==> src/rtl/reg_write_arbiter.sv <==
// reg_write_arbiter
// Two-way round-robin arbiter that shares the single register-file write port
// between the vector ALU pipe (requester 0) and the memory load unit
// (requester 1). The winning request is captured in a one-stage output
// register, and that register drives the register file directly. A saturating
// counter records how many cycles both requesters contended while not stalled.

module reg_write_arbiter #(
  parameter int registerSize  = 16,
  parameter int vectorSize    = 4,
  parameter int selectionBits = 3,
  parameter int counterWidth  = 16
) (
  input  logic                                          clk,
  input  logic                                          reset,
  input  logic [1:0]                                    reqValid,
  output logic [1:0]                                    reqReady,
  input  logic [1:0]                                    reqScalar,
  input  logic [1:0][selectionBits-1:0]                 reqReg,
  input  logic [1:0][vectorSize-1:0][registerSize-1:0]  reqData,
  input  logic                                          stall,
  output logic                                          regWrEnSc,
  output logic                                          regWrEnVec,
  output logic [selectionBits-1:0]                      regToWrite,
  output logic [vectorSize-1:0][registerSize-1:0]       dataIn,
  output logic                                          lastGrant,
  output logic [counterWidth-1:0]                       conflictCount
);

  localparam logic [counterWidth-1:0] cnt_one = {{(counterWidth-1){1'b0}}, 1'b1};

  // Index of the requester that wins when both requesters are valid.
  logic prio;

  logic handshake;
  logic win_idx;
  logic contention;

  // Grant decode. It depends only on valid, stall, prio and reset, so there is
  // no path from the request payload to the ready signals. Reset forces the
  // grants low so that no handshake is seen while the block is held in reset.
  always_comb begin
    reqReady = 2'b00;
    if (reset && !stall) begin
      unique case (reqValid)
        2'b01:   reqReady = 2'b01;
        2'b10:   reqReady = 2'b10;
        2'b11:   reqReady = prio ? 2'b10 : 2'b01;
        default: reqReady = 2'b00;
      endcase
    end
  end

  // At most one ready bit is ever set, so the winner is simply ready[1].
  assign handshake  = |(reqValid & reqReady);
  assign win_idx    = reqReady[1];
  assign contention = (reqValid == 2'b11) && !stall;

  // Output stage. The enables pulse for one cycle per handshake. Address,
  // data and last-grant hold their values between writes.
  always_ff @(posedge clk or negedge reset) begin
    if (!reset) begin
      regWrEnSc  <= 1'b0;
      regWrEnVec <= 1'b0;
      regToWrite <= '0;
      dataIn     <= '0;
      lastGrant  <= 1'b0;
    end else if (handshake) begin
      regWrEnSc  <= reqScalar[win_idx];
      regWrEnVec <= ~reqScalar[win_idx];
      regToWrite <= reqReg[win_idx];
      dataIn     <= reqData[win_idx];
      lastGrant  <= win_idx;
    end else begin
      regWrEnSc  <= 1'b0;
      regWrEnVec <= 1'b0;
    end
  end

  // Round-robin pointer: after each grant, the loser gets priority next time.
  always_ff @(posedge clk or negedge reset) begin
    if (!reset) begin
      prio <= 1'b0;
    end else if (handshake) begin
      prio <= ~win_idx;
    end
  end

  // Conflict counter. It saturates at all-ones and does not wrap.
  always_ff @(posedge clk or negedge reset) begin
    if (!reset) begin
      conflictCount <= '0;
    end else if (contention && !(&conflictCount)) begin
      conflictCount <= conflictCount + cnt_one;
    end
  end

endmodule
==> config.mk <==
export PLATFORM = ihp-sg13g2
export DESIGN_NAME = reg_write_arbiter
export DESIGN_NICKNAME = d
export VERILOG_FILES = /design/src/rtl/reg_write_arbiter.sv
export SDC_FILE = /design/constraint.sdc
export NUM_CORES = 1
export LEC_CHECK = 0
export ABC_AREA = 0
export BUFFER_PORTS_ARGS = -buffer_cell sg13g2_buf_2
export CAP_MARGIN = 20
export CORE_MARGIN = 18
export CORE_UTILIZATION = 30
export CTS_BUF_LIST = sg13g2_buf_8
export CTS_CLUSTER_DIAMETER = 100
export DETAILED_ROUTE_END_ITERATION = 16
export GPL_TIMING_DRIVEN = 0
export PLACE_DENSITY = 0.67
export SYNTH_ARGS = -nofsm -noshare
export SYNTH_HDL_FRONTEND = slang
export SYNTH_SLANG_ARGS = --single-unit
==> constraint.sdc <==
create_clock -name clk -period 1.3 [get_ports clk]
set_input_delay 0.195 -clock clk [delete_from_list [all_inputs] [get_ports clk]]
set_output_delay 0.195 -clock clk [all_outputs]
set_load 0.05 [all_outputs]
==> impl_metrics.ini <==
[run_status]
outcome = finished, violations left
violations_in_the_final_reports = max-fanout violations

[timing]
max_freq_mhz = 802
finalHoldWorstSlack_ns = 0.121
tightestPinTransition_ns = 0.253
period_needed_ns = 1.25
setup_viol = 0
setup_ws_ns = 0.0534
timing.final.max_slew_violations = 0
hold_viol = 0
min_period_over_period_pct = 95.9
max_slew_margin_pct = 89.9
fanout_violations = 1
timing.clock.skew_ns = 0.00189

[pwr]
switching_power_w = 0.00223
static-leakage-power_nw = 868
p_per_area_mw_per_mm2 = 807
clock_power_share_pct = 20.7
power.switching_fraction_pct = 27.6
power_report.internal_total_w = 0.00586
power.combinational.fraction_pct = 24.1
pwr-share-seq_pct = 55.2
ir_worst_vdd_mv = 9.12
total_power_w = 0.00810

[floorplan]
initial_core_util_pct = 30.3
die_h_um = 189
core_area_sq_mm = 0.0230
io-pin-count = 229
die_width_um = 189
core.rowCount = 40
fp.dieArea_sq_mm = 0.0355
n_tap_cell = 0

[cts]
clkSinkCount = 87
clockRootBuffer = sg13g2_buf_8
cts_tree = done
postCtsHoldBufs = 0
cts-buffers-inserted = 17
clock_latency_ns = 0.23
cts_htree_levels = 4
cts_buffer_depth = 2
clock_transition_time_at_the_flip_flop_clock_pins_of_the_worst_setup_and_hold_paths_ns = 0.03

[synth]
synthesis.nets = 524
synthesized_cell_area_sq_mm = 0.00698
synth.yosys.seq_area_share_pct = 61.1
netlist_instances = 383
post_synth.cell_area_avg_sq_um = 18.2
synth-warning-count = 1
netlist-cell-type-count = 27
ys_seq_elements = 87

[cells_and_area]
area_delta_synth_final_pct = 43.7
fill_cells = 1455
share_of_cells_above_drive_strength_1_pct = 38.6
post-route-cell-area_sq_mm = 0.0100
layout_commonest_cell = sg13g2_buf_2
nets = 815
finish.utilization_pct = 43.6
diodes = 0
mostFrequentLayoutCells = sg13g2_buf_2 (233), sg13g2_nand2_1 (128), sg13g2_dfrbpq_1 (87), sg13g2_a22oi_1 (62), sg13g2_buf_1 (53)

[placed_design]
dp_hpwl_mm = 16.6
gp_routability_congestion = 0.590
dp_slack_ns = -1.18
port_buffers = 228
dpl-instance-area_sq_mm = 0.00928

[detailed_routing]
avgRoutedWirePerCell_um = 29.8
first_pass_iters = 4
final_antenna_net_count = 0
drcViolationCount = 0
drt_wl_total_mm = 20.3
initialDrtViolationCount = 121
num_vias = 3814
vias_per_cell = 5.60

[critical_path]
critPathBufInv = 8
reg2reg_depth = 5
worst_setup_path_start_kind = primary input
setup.worst_path.class = in -> out
critical_path.max_stage_delay_ns = 0.12
critical_path_cell_sequence = buf_8 > buf_16 > buf_8 > nand3b_1 > a21oi_2 > buf_8 > buf_16 > buf_8 > buf_16 > buf_16
cp.arrival_ns = 1.05
crit_path_max_fanout = 8
worst_path_max_delay_cell = sg13g2_nand3b_1
cp-end-kind = output pin
timing.rr.start = conflictCount[1]$_DFFE_PN0P_
timing.reg2reg.setup_slack_ns = 0.12
crit-reg2reg-capture = conflictCount[11]$_DFFE_PN0P_
crit_family = buffers and inverters
critPathRequiredTime_ns = 1.11

[hold_path]
hold_path_startpoint = reqScalar[0]
hold_depth = 2
worstHoldPathType = in -> reg
worst_hold_path.endpoint = regWrEnVec$_DFF_PN0_

[global_route]
grt_max_degree = 17
grt_overflow_total = 0
vias_in_the_first_global_route = 4021
grt.total_usage_pct = 7.57
number_of_antenna_violations_at_the_first_check_in_global_routing = 0
grt_pass1_wl_mm = 29.9

[flow_run]
max_cap_viol_count = 0
-- power by group through the flow --
stage	logic [W]	clock network, W	registers, W
floorplan	0.000358	0	0.00529
global placement	0.00188	0	0.00448
detailed placement	0.00193	0	0.00450
CTS	0.00196	0.00173	0.00447
global route	0.00208	0.00183	0.00451
finish	0.00195	0.00168	0.00447
-- cell families after synthesis --
kind of cell	after synthesis	share of synthesized area, %
xor gates and xnor gates	6	1.25
muxes	14	3.64
AOI/OAI and AO/OA	80	12.1
buffers and inverters	34	3.82
and+or+nand+nor	162	18.1
DFF	87	61.1
-- through the flow --
| stage | std cells | TNS [ns] |
|---|---|---|
| global placement | 611 | -90.85 |
| global route | 681 | -0.0137 |
| floorplan | 383 | 0 |
| CTS | 675 | 0 |
| finish | 681 | 0 |
| detailed placement | 643 | -68.56 |
-- synth_stat cells, drive strengths merged --
library cell / count / area share (%)
buf: 24 / 3.0
mux2: 14 / 3.6
nor2b: 1 / 0.13
a21oi: 12 / 1.6
nand3: 7 / 0.91
o21ai: 5 / 0.65
nand4: 2 / 0.31
nand2: 128 / 13
a22oi: 62 / 9.6
or3: 3 / 0.57
nand3b: 3 / 0.55
or2: 1 / 0.13
inv: 10 / 0.78
xor2: 5 / 1.0
dfrbpq: 87 / 61
xnor2: 1 / 0.21
nor2: 7 / 0.73
nor4: 2 / 0.31
nand2b: 1 / 0.13
nor3: 7 / 1.0
a21o: 1 / 0.18
-- per-layer routing --
layer,track usage (%),wire length [um]
Metal2,18.8,11100
Metal4,0.100,196
Metal5,0,0
Metal3,12.2,9020
-- layout make-up --
cell class / instances / area [sq um] / area share (%)
Sequential cell: 87 / 4260 / 42.5
Timing Repair Buffer: 272 / 2570 / 25.6
Multi-Input combinational cell: 262 / 2450 / 24.4
Clock buffer: 17 / 401 / 4.00
Buffer: 24 / 243 / 2.42
Inverter: 10 / 54.4 / 0.543
Clock inverter: 9 / 49.0 / 0.488
-- flip-flops by register name (all words and copies together), names as in the netlist --
register	count
dataIn	64
conflictCount	16
regToWrite	3
lastGrant	1
prio	1
regWrEnSc	1
regWrEnVec	1
-- worst max path at each step --
stage	slack [ns]	start	end	cells past startpoint
final	0.05	reset	reqReady[0]	10
after global routing	-0.01	reset	reqReady[0]	10
after CTS	0.0008	reset	reqReady[1]	8
after detailed placement	-1.18	reset	reqReady[0]	11
after global placement	-1.13	reset	reqReady[0]	6
after floorplan	0.08	conflictCount[2]$_DFFE_PN0P_	conflictCount[12]$_DFFE_PN0P_	5
-- worst register-to-register path, stage delays in order, from the launching register on --
cell             delay (ns)
sg13g2_dfrbpq_1        0.23
sg13g2_nand3_1         0.21
sg13g2_or3_1           0.19
sg13g2_buf_4           0.09
sg13g2_nor4_1          0.18
sg13g2_xor2_1          0.15
-- what timing repair did --
item,in CTS,in global routing
pin swaps,1,2
gates cloned,0,0
setup buffers,10,5
setup endpoints to repair,72,9
gates resized for setup,20,5
Note: power is estimated with default switching activity, not from simulation.
